## config.mk

```make
export PLATFORM = asap7
export DESIGN_NAME = jr_redirect_unit
export DESIGN_NICKNAME = d
export VERILOG_FILES = /design/src/rtl/mips16_ctrl_pkg.sv /design/src/rtl/ras_stack.sv /design/src/rtl/jr_redirect_unit.sv
export SDC_FILE = /design/constraint.sdc
export NUM_CORES = 1
export LEC_CHECK = 0
export ABC_AREA = 0
export BUFFER_PORTS_ARGS = -buffer_cell BUFx2_ASAP7_75t_R
export CORE_ASPECT_RATIO = 1.1
export CORE_MARGIN = 1.5
export CORE_UTILIZATION = 59
export CORNER = TC
export DETAILED_ROUTE_END_ITERATION = 8
export GPL_ROUTABILITY_DRIVEN = 0
export PLACE_DENSITY = 0.83
export SYNTH_ARGS = -nofsm -noshare
export SYNTH_HDL_FRONTEND = slang
export SYNTH_SLANG_ARGS = --single-unit
export TNS_END_PERCENT = 100
```

## constraint.sdc

```tcl
# times in ps, capacitances in fF
create_clock -name clk -period 495 [get_ports clk]
set_input_delay 24.75 -clock clk [delete_from_list [all_inputs] [get_ports clk]]
set_output_delay 24.75 -clock clk [all_outputs]
set_load 2 [all_outputs]
```

## src/rtl/mips16_ctrl_pkg.sv

```systemverilog
// Shared control definitions for the 16-bit MIPS decode stage.
// Holds default widths, the {alu_op,func} encoding of JR, the JAL opcode
// and the state type of the jump-register redirect FSM.
package mips16_ctrl_pkg;

  localparam int MIPS_ADDR_W  = 16;
  localparam int MIPS_ALUOP_W = 2;
  localparam int MIPS_FUNC_W  = 4;

  // {alu_op,func} value that decodes to JR
  localparam logic [MIPS_ALUOP_W+MIPS_FUNC_W-1:0] MIPS_JR_CODE = 6'b001000;
  // Primary opcode of JAL (decoded upstream into is_jal)
  localparam logic [3:0] MIPS_JAL_OPCODE = 4'b0011;

  typedef enum logic {
    IDLE  = 1'b0,
    FLUSH = 1'b1
  } state_t;

endpackage

```

## src/rtl/ras_stack.sv

```systemverilog
// Return-address stack used as an advisory JR target predictor.
// Circular buffer: a push when full overwrites the oldest entry and the
// occupancy stays at DEPTH. A pop from an empty stack changes nothing.
// Ports:
//   clk, reset      clock, synchronous active-high reset
//   push, pop       push din / pop the top entry (push has priority if both)
//   din             value to push
//   top             entry[ptr-1], combinational view of the current top
//   empty, full     registered occupancy flags, reflect count after update
module ras_stack #(
  parameter int ADDR_W = 16,
  parameter int DEPTH  = 4
) (
  input  logic              clk,
  input  logic              reset,
  input  logic              push,
  input  logic              pop,
  input  logic [ADDR_W-1:0] din,
  output logic [ADDR_W-1:0] top,
  output logic              empty,
  output logic              full
);

  localparam int PTR_W = $clog2(DEPTH);
  localparam logic [PTR_W:0] DEPTH_C = (PTR_W+1)'(DEPTH);

  logic [ADDR_W-1:0] mem [DEPTH];
  logic [PTR_W-1:0]  ptr, ptr_nxt, ptr_m1;
  logic [PTR_W:0]    count, count_nxt;

  // DEPTH is a power of two, so the pointer wraps naturally
  assign ptr_m1 = ptr - 1'b1;
  assign top    = mem[ptr_m1];

  always_comb begin
    ptr_nxt   = ptr;
    count_nxt = count;
    if (push) begin
      ptr_nxt = ptr + 1'b1;
      if (count != DEPTH_C) count_nxt = count + 1'b1;
    end else if (pop && (count != '0)) begin
      ptr_nxt   = ptr_m1;
      count_nxt = count - 1'b1;
    end
  end

  always_ff @(posedge clk) begin
    if (reset) begin
      ptr   <= '0;
      count <= '0;
      empty <= 1'b1;
      full  <= 1'b0;
    end else begin
      ptr   <= ptr_nxt;
      count <= count_nxt;
      empty <= (count_nxt == '0);
      full  <= (count_nxt == DEPTH_C);
    end
  end

  // Storage needs no reset: entries are only read while count > 0
  always_ff @(posedge clk) begin
    if (push) mem[ptr] <= din;
  end

endmodule

```

## src/rtl/jr_redirect_unit.sv

```systemverilog
// Jump-register control for the decode stage: decodes JR, registers the
// redirect target, holds a multi-cycle front-end flush, and keeps a RAS
// whose prediction is scored against the real target (hit/miss counters).
// Ports:
//   clk, reset                 clock, synchronous active-high reset
//   valid_i, stall_i           decode instruction handshake (see below)
//   alu_op, func               decode fields; {alu_op,func}==JR_CODE is JR
//   is_jal, ret_addr           JAL indication and its link value (push)
//   jr_target                  register value of rs, the actual JR target
//   jr_control, redirect_valid one-cycle pulses, one cycle after JR accept
//   redirect_pc                JR target, holds its last value otherwise
//   flush                      squash fetch/decode, FLUSH_CYCLES cycles
//   pred_hit                   RAS top matched jr_target (with redirect_valid)
//   ras_empty, ras_full        RAS occupancy flags
//   hit_cnt, miss_cnt          saturating prediction counters
//   state_dbg                  current FSM state
//
// Handshake: an instruction transfers (accept) on a cycle where valid_i=1,
// stall_i=0 and the FSM is IDLE. stall_i is the inverse of ready; valid_i is
// not required to hold while stalled, and anything presented during FLUSH is
// dropped without side effects.
module jr_redirect_unit
  import mips16_ctrl_pkg::*;
#(
  parameter int ADDR_W       = MIPS_ADDR_W,
  parameter int ALUOP_W      = MIPS_ALUOP_W,
  parameter int FUNC_W       = MIPS_FUNC_W,
  parameter logic [ALUOP_W+FUNC_W-1:0] JR_CODE = MIPS_JR_CODE,
  parameter int RAS_DEPTH    = 4,
  parameter int FLUSH_CYCLES = 2,
  parameter int CNT_W        = 16
) (
  input  logic               clk,
  input  logic               reset,
  input  logic               valid_i,
  input  logic               stall_i,
  input  logic [ALUOP_W-1:0] alu_op,
  input  logic [FUNC_W-1:0]  func,
  input  logic               is_jal,
  input  logic [ADDR_W-1:0]  ret_addr,
  input  logic [ADDR_W-1:0]  jr_target,
  output logic               jr_control,
  output logic               redirect_valid,
  output logic [ADDR_W-1:0]  redirect_pc,
  output logic               flush,
  output logic               pred_hit,
  output logic               ras_empty,
  output logic               ras_full,
  output logic [CNT_W-1:0]   hit_cnt,
  output logic [CNT_W-1:0]   miss_cnt,
  output state_t             state_dbg
);

  localparam int CTR_W = (FLUSH_CYCLES > 1) ? $clog2(FLUSH_CYCLES) : 1;
  localparam logic [CTR_W-1:0] CTR_LAST = CTR_W'(FLUSH_CYCLES - 1);

  state_t            state, state_nxt;
  logic [CTR_W-1:0]  flush_ctr, flush_ctr_nxt;
  logic              accept, is_jr, jr_accept, jal_push, hit;
  logic [ADDR_W-1:0] ras_top;

  assign accept    = valid_i & ~stall_i & (state == IDLE);
  assign is_jr     = ({alu_op, func} == JR_CODE);
  assign jr_accept = accept & is_jr;
  // JR wins over a simultaneous JAL flag
  assign jal_push  = accept & is_jal & ~is_jr;
  // ras_empty is registered and therefore describes the pre-pop occupancy
  assign hit       = ~ras_empty & (ras_top == jr_target);

  assign flush     = (state == FLUSH);
  assign state_dbg = state;

  ras_stack #(
    .ADDR_W (ADDR_W),
    .DEPTH  (RAS_DEPTH)
  ) u_ras (
    .clk   (clk),
    .reset (reset),
    .push  (jal_push),
    .pop   (jr_accept),
    .din   (ret_addr),
    .top   (ras_top),
    .empty (ras_empty),
    .full  (ras_full)
  );

  always_comb begin
    state_nxt     = state;
    flush_ctr_nxt = flush_ctr;
    case (state)
      IDLE: begin
        if (jr_accept) begin
          state_nxt     = FLUSH;
          flush_ctr_nxt = '0;
        end
      end
      FLUSH: begin
        if (flush_ctr == CTR_LAST) state_nxt = IDLE;
        else                       flush_ctr_nxt = flush_ctr + 1'b1;
      end
      default: state_nxt = IDLE;
    endcase
  end

  always_ff @(posedge clk) begin
    if (reset) begin
      state     <= IDLE;
      flush_ctr <= '0;
    end else begin
      state     <= state_nxt;
      flush_ctr <= flush_ctr_nxt;
    end
  end

  always_ff @(posedge clk) begin
    if (reset) begin
      jr_control     <= 1'b0;
      redirect_valid <= 1'b0;
      redirect_pc    <= '0;
      pred_hit       <= 1'b0;
      hit_cnt        <= '0;
      miss_cnt       <= '0;
    end else begin
      jr_control     <= jr_accept;
      redirect_valid <= jr_accept;
      pred_hit       <= jr_accept & hit;
      if (jr_accept) begin
        redirect_pc <= jr_target;
        if (hit) begin
          if (hit_cnt != '1) hit_cnt <= hit_cnt + 1'b1;
        end else begin
          if (miss_cnt != '1) miss_cnt <= miss_cnt + 1'b1;
        end
      end
    end
  end

endmodule
```

==> results of run 1 <==
-- power by group --
group | internal [W] | switching, W | total [W] | leakage (nW)
clock network | 0.000196 | 0.000118 | 0.000314 | 7.25
logic | 0.0000819 | 0.0000562 | 0.000138 | 73.2
registers | 0.000340 | 0.0000212 | 0.000361 | 27.1
total | 0.000618 | 0.000195 | 0.000813 | 108
-- final cells by class --
cell class | instances | area, µm² | share of cell area
repair buffers | 177 | 13.31 | 0.1189
inverters | 97 | 4.257 | 0.03804
multi-input cells | 505 | 50.55 | 0.4517
clock inverters | 4 | 0.2916 | 0.002606
flip-flops and latches | 123 | 35.88 | 0.3206
clock buffers | 28 | 4.826 | 0.04312
well taps | 96 | 2.799 | 0.02501
-- per-layer routing --
| layer | up-vias | global-route usage |
|---|---|---|
| M1 | 2917 | - |
| M2 | 3787 | 0.2075 |
| M3 | 438 | 0.2041 |
| M4 | 68 | 0.02697 |
| M5 | 0 | 0.03114 |
| M6 | 0 | 0 |
| M7 | - | 0 |
-- worst max-delay path: stages (launching register included) --
cell	delay (ps)
DFFHQNx2	84
BUFx6f	42
AND2x2	37
AO21x1	31
XNOR2x2	29
OR3x1	27
AO221x1	36
OR4x1	45
BUFx3	44
AO21x1	34
OA211x2	35
-- metrics by stage --
stage | instance area, µm² | power [W] | hold WS (ps)
3_3_place_gp | 101.8 | 0.0004892 | 51.39
2_1_floorplan | 95.11 | 0.0004739 | 32.95
4_1_cts | 111.3 | 0.0008132 | 0.1913
5_1_grt | 111.9 | 0.0008319 | 0.9146
6_report | 111.9 | 0.0008133 | 5.246
3_5_place_dp | 101.8 | 0.0004914 | 53.77
-- flip-flops by register name, summed over array words and instances (netlist names), 2 cells and up --
name	flops
hit_cnt	16
miss_cnt	16
redirect_pc	16
u_ras.count	3
u_ras.mem	64
u_ras.ptr	2
-- what timing repair did --
item | 4_1_cts | 5_1_grt
hold buffers | 60 | 8
endpoints found under the setup margin | 0 | 0
gates resized for setup | 0 | 0
endpoints found under the hold margin | 73 | 9
-- synthesized netlist by cell type, drive strengths merged --
cell type / n
AO32: 2
NAND2: 71
AOI21: 5
NOR2: 59
BUF: 54
XNOR2: 13
OR4: 16
AOI211: 1
OA211: 37
OR2: 27
AND2: 28
AND5: 15
DFFHQN: 123
NOR3: 7
AO211: 2
OR5: 12
AND3: 28
OA221: 1
OAI21: 8
AO22: 1
OAI22: 3
XOR2: 8
AND4: 9
AO21: 79
OA21: 43
AO221: 4
INV: 97
OR3: 26
-- worst paths after layout --
check	startpoint	end	slack, ps	cells after the start
worst max-delay path	u_ras.ptr[0]$_SDFFE_PP0P_	miss_cnt[8]$_SDFFE_PP0P_	15	10
worst min register to register	hit_cnt[15]$_SDFFE_PP0P_	hit_cnt[15]$_SDFFE_PP0P_	54	1
worst max register to register	u_ras.ptr[0]$_SDFFE_PP0P_	miss_cnt[8]$_SDFFE_PP0P_	15	10
worst min-delay path	jr_target[4]	redirect_pc[4]$_SDFFE_PP0P_	5	4
-- logic make-up (layout without fill, tap and decap cells) --
kind of cell | Yosys count | in the layout | synth area share
AO/OA/AOI/OAI | 186 | 186 | 0.2039
XOR/XNOR | 21 | 21 | 0.03541
buffers and inverters | 151 | 306 | 0.09137
flip-flops | 123 | 123 | 0.3771
AND/OR/NAND/NOR | 298 | 298 | 0.2922
==> impl_metrics.py, run 1 <==
metrics = {
    "global_routing": {
        "grt_pass1_wl_mm": 3.148,
        "grt.overflow.total": 0,
        "grt_max_degree": 43,
        "grtUsageTotal": 0.09720,
        "grt_pass1_vias": 6703,
    },
    "clocking": {
        "cts_setup_buffers": 0,
        "clk_pin_slew_worst_paths_ps": 15,
        "cts_buffer_depth": 2,
        "cts_inserted_buffers": 17,
        "numClockSinks": 123,
        "worstSkewPairLatency_ps": 84,
        "htree_levels": 4,
        "cts-root-buf": "BUFx4",
        "cts_tree": "built",
    },
    "yosys": {
        "ys.warnings.count": 1,
        "synth_fp_nets": 822,
        "ys_ff_latch": 123,
        "synth_top_area_cell": "DFFHQNx1",
        "synth_top_area_frac": 0.3771,
        "yosysSeqAreaShare": 0.3771,
        "postSynthAreaPerCell_um2": 0.1221,
        "syn-instance-count": 779,
        "yosys-top-cells-area": "DFFHQNx1 38%, AO21x1 7.3%, NAND2x1 6.5%",
        "ys_types": 33,
        "syn_area_um2": 95.11,
    },
    "layout": {
        "drive_above_1_share": 0.3961,
        "final_common_cell": "BUFx2",
        "final_cells": 1030,
        "layout_common_cells": "169 x BUFx2, 122 x DFFHQNx1, 96 x INVx1, 79 x AO21x1, 71 x NAND2x1",
        "nets": 964,
        "diodes": 0,
        "final_core_util": 0.7171,
        "fillers": 777,
        "syn_to_final_growth_pct": 17.68,
    },
    "critical_path": {
        "worstSetupPathType": "flip-flop to flip-flop",
        "required_ps": 571,
        "critPathCaptureType": "flip-flop",
        "cp_max_fo": 42,
        "cp-start-kind": "flip-flop",
        "arrival_ps": 556,
    },
    "sta": {
        "max_freq_mhz": 2083,
        "tns_ps": 0,
        "report.final.setup_viol": 0,
        "fin_skew_ps": 5.464,
        "final.period_utilization": 0.9700,
        "fin_crit_ps": 480.1,
        "final_hold_viol_count": 0,
        "slew_headroom": 0.4329,
        "rsz0062_at_grt": "no",
        "worst_slack_ps": 14.87,
        "worstMarginPinSlew_ps": 181.5,
        "slew_viol_final": 0,
    },
    "detailed_routing": {
        "vias": 7210,
        "vias_per_cell": 7.000,
        "dr.pass1.iters": 4,
        "wl_m3_mm": 1.000,
        "wl_per_cell_um": 1.906,
        "wirelength_m2_um": 717,
        "top_layer": "M5",
        "drt_wl_total_mm": 1.963,
        "drcViolationCount": 0,
        "routed-wl-m4_um": 180,
        "ant_nets": 0,
        "drtIter0Drc": 164,
    },
    "floorplanning": {
        "start_util": 0.6094,
        "die_h_um": 16.32,
        "core_area_um2": 156.1,
        "die-area_um2": 246.5,
        "rows": 48,
        "ios": 98,
        "dieWidth_um": 15.11,
    },
    "power_and_ir_drop": {
        "max-vdd-ir-drop_mv": 3.010,
        "powerDensity_nw_per_um2": 7267,
        "p_leak_nw": 107.6,
    },
    "worst_hold_path": {
        "worstHoldPathType": "input port to flip-flop",
    },
    "placed_design": {
        "dp_slack_ps": 33.44,
        "io_buffers": 97,
        "hpwl_mm": 1.385,
        "place_inst": 930,
    },
    "run": {
        "drv_cap": 0,
    },
    "run_status": {
        "status": "completed",
    },
}
Note: power is estimated with default switching activity, not from simulation.
==> run 2, diff against run 1 <==
Settings changed: CORE_UTILIZATION 59 to 58, PLACE_DENSITY 0.83 to 0.82, SYNTH_HIERARCHICAL set to 1, SYNTH_MINIMUM_KEEP_SIZE set to 0.
==> run 2 against run 1 <==
Routed wire length shrank 6.0%. Worst hold slack lost 2.2 ps. Clock power is 11% higher. Area after synthesis down 5.8%. Global-route usage fell by 0.25 points. Critical path type unchanged. Sequential share of layout area is 1.3 points higher. Largest power group unchanged. Total power grew 2.8%. Critical path depth stayed put.
==> impl_metrics.py, run 2 <==
metrics = {
    "critical_path": {
        "cp-startpoint": "u_ras/ptr[1]$_SDFFE_PP0P_",
        "arrival_ps": 520,
        "required_ps": 564,
        "r2r-start": "u_ras/ptr[1]$_SDFFE_PP0P_",
        "cp-start-kind": "flip-flop",
        "worstSetupPathType": "flip-flop to flip-flop",
        "cp_max_fo": 19,
        "critPathCaptureType": "flip-flop",
    },
    "layout": {
        "final_common_cell": "BUFx2",
        "largest_reg_flops": 64,
        "layout_common_cells": "170 x BUFx2, 122 x DFFHQNx1, 103 x AO21x1, 95 x INVx1, 77 x NOR2x1",
        "syn_to_final_growth_pct": 20.12,
        "design_area_um2": 107.6,
        "diodes": 0,
        "max_flop_register": "u_ras/mem",
        "nets": 909,
        "drive_above_1_share": 0.3538,
    },
    "placed_design": {
        "post_dp_cell_area_um2": 96.83,
        "dp_slack_ps": 45.71,
        "hpwl_mm": 1.342,
        "io_buffers": 97,
    },
    "yosys": {
        "ys.warnings.count": 33,
        "syn_area_um2": 89.58,
        "synth.top_cells.by_count": "123 x DFFHQNx1, 103 x AO21x1, 95 x INVx1",
        "yosys-top-cells-area": "DFFHQNx1 40%, AO21x1 10%, NOR2x1 7.5%",
        "ys_types": 36,
        "async_flop_share": 0,
        "synth_top_area_frac": 0.4004,
        "yosysSeqAreaShare": 0.4004,
        "yosysMostFrequentCell": "DFFHQNx1",
        "postSynthAreaPerCell_um2": 0.1256,
        "syn-instance-count": 713,
        "ys_ff_latch": 123,
        "synth_ff_type": "DFFHQNx1",
        "synth_fp_nets": 756,
        "synth_top_area_cell": "DFFHQNx1",
    },
    "global_routing": {
        "grt_pass1_vias": 6381,
        "grt_pass1_wl_mm": 3.020,
        "grtUsageTotal": 0.09472,
        "grt_max_degree": 39,
        "grt.overflow.total": 0,
    },
    "sta": {
        "final.period_utilization": 0.9105,
        "tns_ps": 0,
        "fin_skew_ps": 5.021,
        "slew_viol_final": 0,
        "slew_headroom": 0.4933,
        "worst_slack_ps": 44.30,
        "rsz0062_at_grt": "no",
        "report.final.setup_viol": 0,
        "max_freq_mhz": 2219,
        "fin_crit_ps": 450.7,
        "final_hold_viol_count": 0,
        "hold_ws_ps": 3.059,
        "worstMarginPinSlew_ps": 162.1,
    },
    "floorplanning": {
        "dieWidth_um": 14.85,
        "rows": 47,
        "die-area_um2": 238.1,
        "start_util": 0.5969,
        "ios": 98,
        "die_h_um": 16.03,
        "core_area_um2": 150.1,
    },
    "power_and_ir_drop": {
        "max-vdd-ir-drop_mv": 2.661,
        "powerDensity_nw_per_um2": 7770,
        "p_leak_nw": 101.4,
        "finalPower_w": 0.0008361,
    },
    "detailed_routing": {
        "vias": 6755,
        "vias_per_cell": 6.942,
        "drcViolationCount": 0,
        "dr.pass1.iters": 4,
        "ant_nets": 0,
        "wl_per_cell_um": 1.897,
        "drtIter0Drc": 174,
        "drt_wl_total_mm": 1.846,
    },
    "clocking": {
        "cts-root-buf": "BUFx4",
        "clk_pin_slew_worst_paths_ps": 14,
        "cts_buffer_depth": 2,
        "cts_inserted_buffers": 17,
        "htree_levels": 4,
        "numClockSinks": 123,
        "cts_setup_buffers": 0,
        "cts_tree": "built",
        "cts.repair.resized": 0,
        "worstSkewPairLatency_ps": 83,
    },
    "worst_hold_path": {
        "worst_hold_startpoint": "ret_addr[4]",
        "worstHoldPathType": "input port to flip-flop",
    },
    "run_status": {
        "status": "completed",
    },
    "run": {
        "drv_cap": 0,
    },
}
==> run 2: cell count changes after synthesis, moves of 7 or more <==
cell	change
NAND2x1	-44
OA21x2	-34
AO21x1	+24
BUFx2	-21
AND2x2	-20
NOR2x1	+18
AND5x1	-11
BUFx3	+10
OAI21x1	+10
AOI21x1	+7
NAND3x1	+7
OR2x2	-7
==> run 2: cells by family after synthesis <==
kind of cell | share of synthesized area
AO/OA/AOI/OAI | 0.2288
XOR/XNOR | 0.02148
flip-flops | 0.4004
AND/OR/NAND/NOR | 0.2603
buffers and inverters | 0.08903
==> run 2: cell type report <==
cell class / instances / area [µm²]
Clock inverter: 1 / 0.07290
Fill cell: 724 / 42.47
Inverter: 97 / 4.316
Clock buffer: 31 / 5.672
Timing Repair Buffer: 177 / 13.18
Multi-Input combinational cell: 450 / 45.74
Tap cell: 94 / 2.741
Sequential cell: 123 / 35.88
==> run 2: layer usage <==
layer | global-route usage | wire length [µm] | vias up
M7 | 0 | 0 | -
M6 | 0 | 0 | 0
M5 | 0.03051 | 65 | 2
M4 | 0.02329 | 159 | 78
M3 | 0.2030 | 961 | 411
M2 | 0.2005 | 660 | 3537
M1 | - | - | 2727
==> run 2: critical path, cell delays in order (launching register included) <==
cell	delay, ps
DFFHQNx1	54
INVx1	46
OA211x2	64
AO21x1	24
XNOR2x2	29
AND4x1	42
AND4x1	44
AND4x1	34
BUFx3	40
AND3x1	34
OA21x2	21
==> run 2: final timing paths <==
path	endpoint	slack [ps]	cells after the start
max reg2reg	hit_cnt[0]$_SDFFE_PP0P_	44	10
max	hit_cnt[0]$_SDFFE_PP0P_	44	10
min	u_ras/mem[3][4]$_DFFE_PP_	3	4
min reg2reg	miss_cnt[15]$_SDFFE_PP0P_	58	1
==> run 2: report_power, final <==
part | total (W) | switching, W | internal (W)
clock network | 0.000347 | 0.000116 | 0.000231
logic | 0.000119 | 0.0000500 | 0.0000689
registers | 0.000371 | 0.0000241 | 0.000346
total | 0.000836 | 0.000190 | 0.000646
==> run 2: stage by stage <==
| step | utilization | instances |
|---|---|---|
| floorplan | - | 713 |
| global placement | 0.6452 | 872 |
| global route | 0.7170 | 973 |
| finish | 0.7170 | 973 |
| CTS | 0.7141 | 967 |
| detailed placement | 0.6452 | 872 |
==> run 2: what timing repair did <==
action                                  CTS  global route
endpoints found under the hold margin    85             9
endpoints found under the setup margin    0             0
hold buffers                             63             6
==> run 3, diff against run 2 <==
Settings changed: CORE_UTILIZATION 58 to 45, PLACE_DENSITY 0.82 to 0.67.
==> run 3 against run 2 <==
Worst setup slack got worse by 0.80 ps. Final cell count rose by 2.2%. Routed wire length increased by 4.2%. Clock power is essentially flat. Combinational power about the same. Cell area up 0.79%. Sequential power hardly changed. Die area is 23% higher.
==> impl_metrics.py, run 3 (same netlist as run 2, synthesis figures left out) <==
metrics = {
    "sta": {
        "rsz0062_at_grt": "no",
        "max_freq_mhz": 2215,
        "tns_ps": 0,
        "fin_crit_ps": 451.5,
        "slew_viol_final": 0,
        "hold_ws_ps": 5.155,
        "worstMarginPinSlew_ps": 174.9,
        "slew_headroom": 0.4533,
        "fin_skew_ps": 7.147,
        "final_hold_viol_count": 0,
        "final.period_utilization": 0.9121,
        "report.final.setup_viol": 0,
    },
    "floorplanning": {
        "die_h_um": 17.80,
        "start_util": 0.4588,
        "die-area_um2": 292.8,
        "core_area_um2": 195.3,
        "dieWidth_um": 16.45,
        "rows": 54,
        "ios": 98,
    },
    "global_routing": {
        "grtUsageTotal": 0.08030,
        "grt_pass1_vias": 6445,
        "grt_pass1_wl_mm": 3.060,
        "grt.overflow.total": 0,
        "grt_max_degree": 39,
    },
    "detailed_routing": {
        "vias_per_cell": 6.827,
        "routed-wl-m4_um": 173,
        "wl_m3_um": 961,
        "drt_wl_total_mm": 1.923,
        "ant_nets": 0,
        "drcViolationCount": 0,
        "vias": 6786,
        "wirelength_m2_um": 727,
        "wl_per_cell_um": 1.935,
        "dr.pass1.iters": 4,
        "drtIter0Drc": 106,
    },
    "critical_path": {
        "cp-startpoint": "u_ras/ptr[1]$_SDFFE_PP0P_",
        "cp_top_family": "simple AND/OR/NAND/NOR gates",
        "slowest_delay_ps": 65,
        "crit_chain": "INVx1 > OA211x2 > AO21x1 > XNOR2x2 > AND4x1 > AND4x1 > AND4x1 > BUFx3 > AND3x1 > OA21x2",
        "cp_slowest_cell": "OA211x2",
        "cp_num_buf_inv": 2,
        "arrival_ps": 521,
        "critPathMostFrequentCell": "AND4x1",
        "cp-start-kind": "flip-flop",
        "required_ps": 564,
        "critPathCaptureType": "flip-flop",
        "r2r-start": "u_ras/ptr[1]$_SDFFE_PP0P_",
        "cp_max_fo": 19,
        "worstSetupPathType": "flip-flop to flip-flop",
    },
    "worst_hold_path": {
        "worstHoldPathType": "input port to flip-flop",
        "worst_hold_startpoint": "ret_addr[5]",
    },
    "clocking": {
        "cts_inserted_buffers": 17,
        "htree_levels": 4,
        "cts_buffer_depth": 2,
        "worstSkewPairLatency_ps": 86,
        "cts_tree": "built",
        "cts.repair.resized": 0,
        "clk_pin_slew_worst_paths_ps": 14,
        "numClockSinks": 123,
        "cts-root-buf": "BUFx4",
    },
    "power_and_ir_drop": {
        "powerDensity_nw_per_um2": 7699,
        "max-vdd-ir-drop_mv": 2.408,
        "finalPower_w": 0.0008349,
        "p_leak_nw": 102.1,
    },
    "layout": {
        "nets": 916,
        "largest_reg_flops": 64,
        "diodes": 0,
        "drive_above_1_share": 0.3589,
        "fillers": 1013,
        "final_common_cell": "BUFx2",
        "max_flop_register": "u_ras/mem",
        "syn_to_final_growth_pct": 21.06,
        "final_cells": 994,
        "layout_common_cells": "174 x BUFx2, 122 x DFFHQNx1, 103 x AO21x1, 95 x INVx1, 77 x NOR2x1",
    },
    "run_status": {
        "status": "completed",
    },
    "placed_design": {
        "io_buffers": 97,
        "hpwl_mm": 1.400,
        "place_inst": 887,
    },
    "run": {
        "drv_cap": 0,
    },
}
==> run 3: cell types whose count changed in the layout (fill, tap and decap cells not counted), sizes merged <==
cell  before  now
BUF      208  209
INV       98  104
==> run 3: routing by layer <==
layer	track usage	up-vias	share of wire
M6	0	0	0
M4	0.02561	73	0.090
M3	0.1655	383	0.50
M5	0.02453	2	0.032
M1	-	2741	-
M2	0.1749	3587	0.38
M7	0	-	0
==> run 3: repair_timing <==
action | 4_1_cts | 5_1_grt
hold buffers | 71 | 4
setup buffers | 0 | 0
hold endpoints to repair | 87 | 12
==> run 3: stage by stage <==
| step | instance area [µm²] | utilization | setup WS (ps) |
|---|---|---|---|
| after floorplan | 89.58 | - | 75.25 |
| after global placement | 97.26 | 0.4981 | 51.84 |
| after detailed placement | 97.26 | 0.4981 | 46.08 |
| after CTS | 108.2 | 0.5539 | 46.82 |
| after global routing | 108.4 | 0.5554 | 31.15 |
| final | 108.4 | 0.5554 | 43.50 |
==> run 3: worst reg2reg max path: stages, from the launching register on <==
cell      delay [ps]
DFFHQNx1          54
INVx1             44
OA211x2           69
AO21x1            24
XNOR2x2           29
AND4x1            42
AND4x1            44
AND4x1            34
BUFx3             40
AND3x1            37
OA21x2            21
==> run 3: final timing paths <==
| path | end | slack (ps) | cells after the start |
|---|---|---|---|
| max | hit_cnt[1]$_SDFFE_PP0P_ | 44 | 10 |
| min | u_ras/mem[3][5]$_DFFE_PP_ | 5 | 4 |
| max reg2reg | hit_cnt[1]$_SDFFE_PP0P_ | 44 | 10 |
| min reg2reg | miss_cnt[11]$_SDFFE_PP0P_ | 57 | 1 |
==> run 3: power breakdown <==
| part | internal [W] | total, W | switching, W |
|---|---|---|---|
| Combinational | 0.0000680 | 0.000118 | 0.0000499 |
| Clock | 0.000222 | 0.000347 | 0.000125 |
| Sequential | 0.000346 | 0.000370 | 0.0000239 |
==> run 3: final cells by class <==
type,instances,area (µm²),area share
Multi-Input combinational cell,450,45.74,0.4218
Tap cell,108,3.149,0.02904
Clock buffer,25,5.176,0.04773
Timing Repair Buffer,184,13.65,0.1258
Inverter,97,4.316,0.03980
Clock inverter,7,0.5395,0.004974
Sequential cell,123,35.88,0.3309
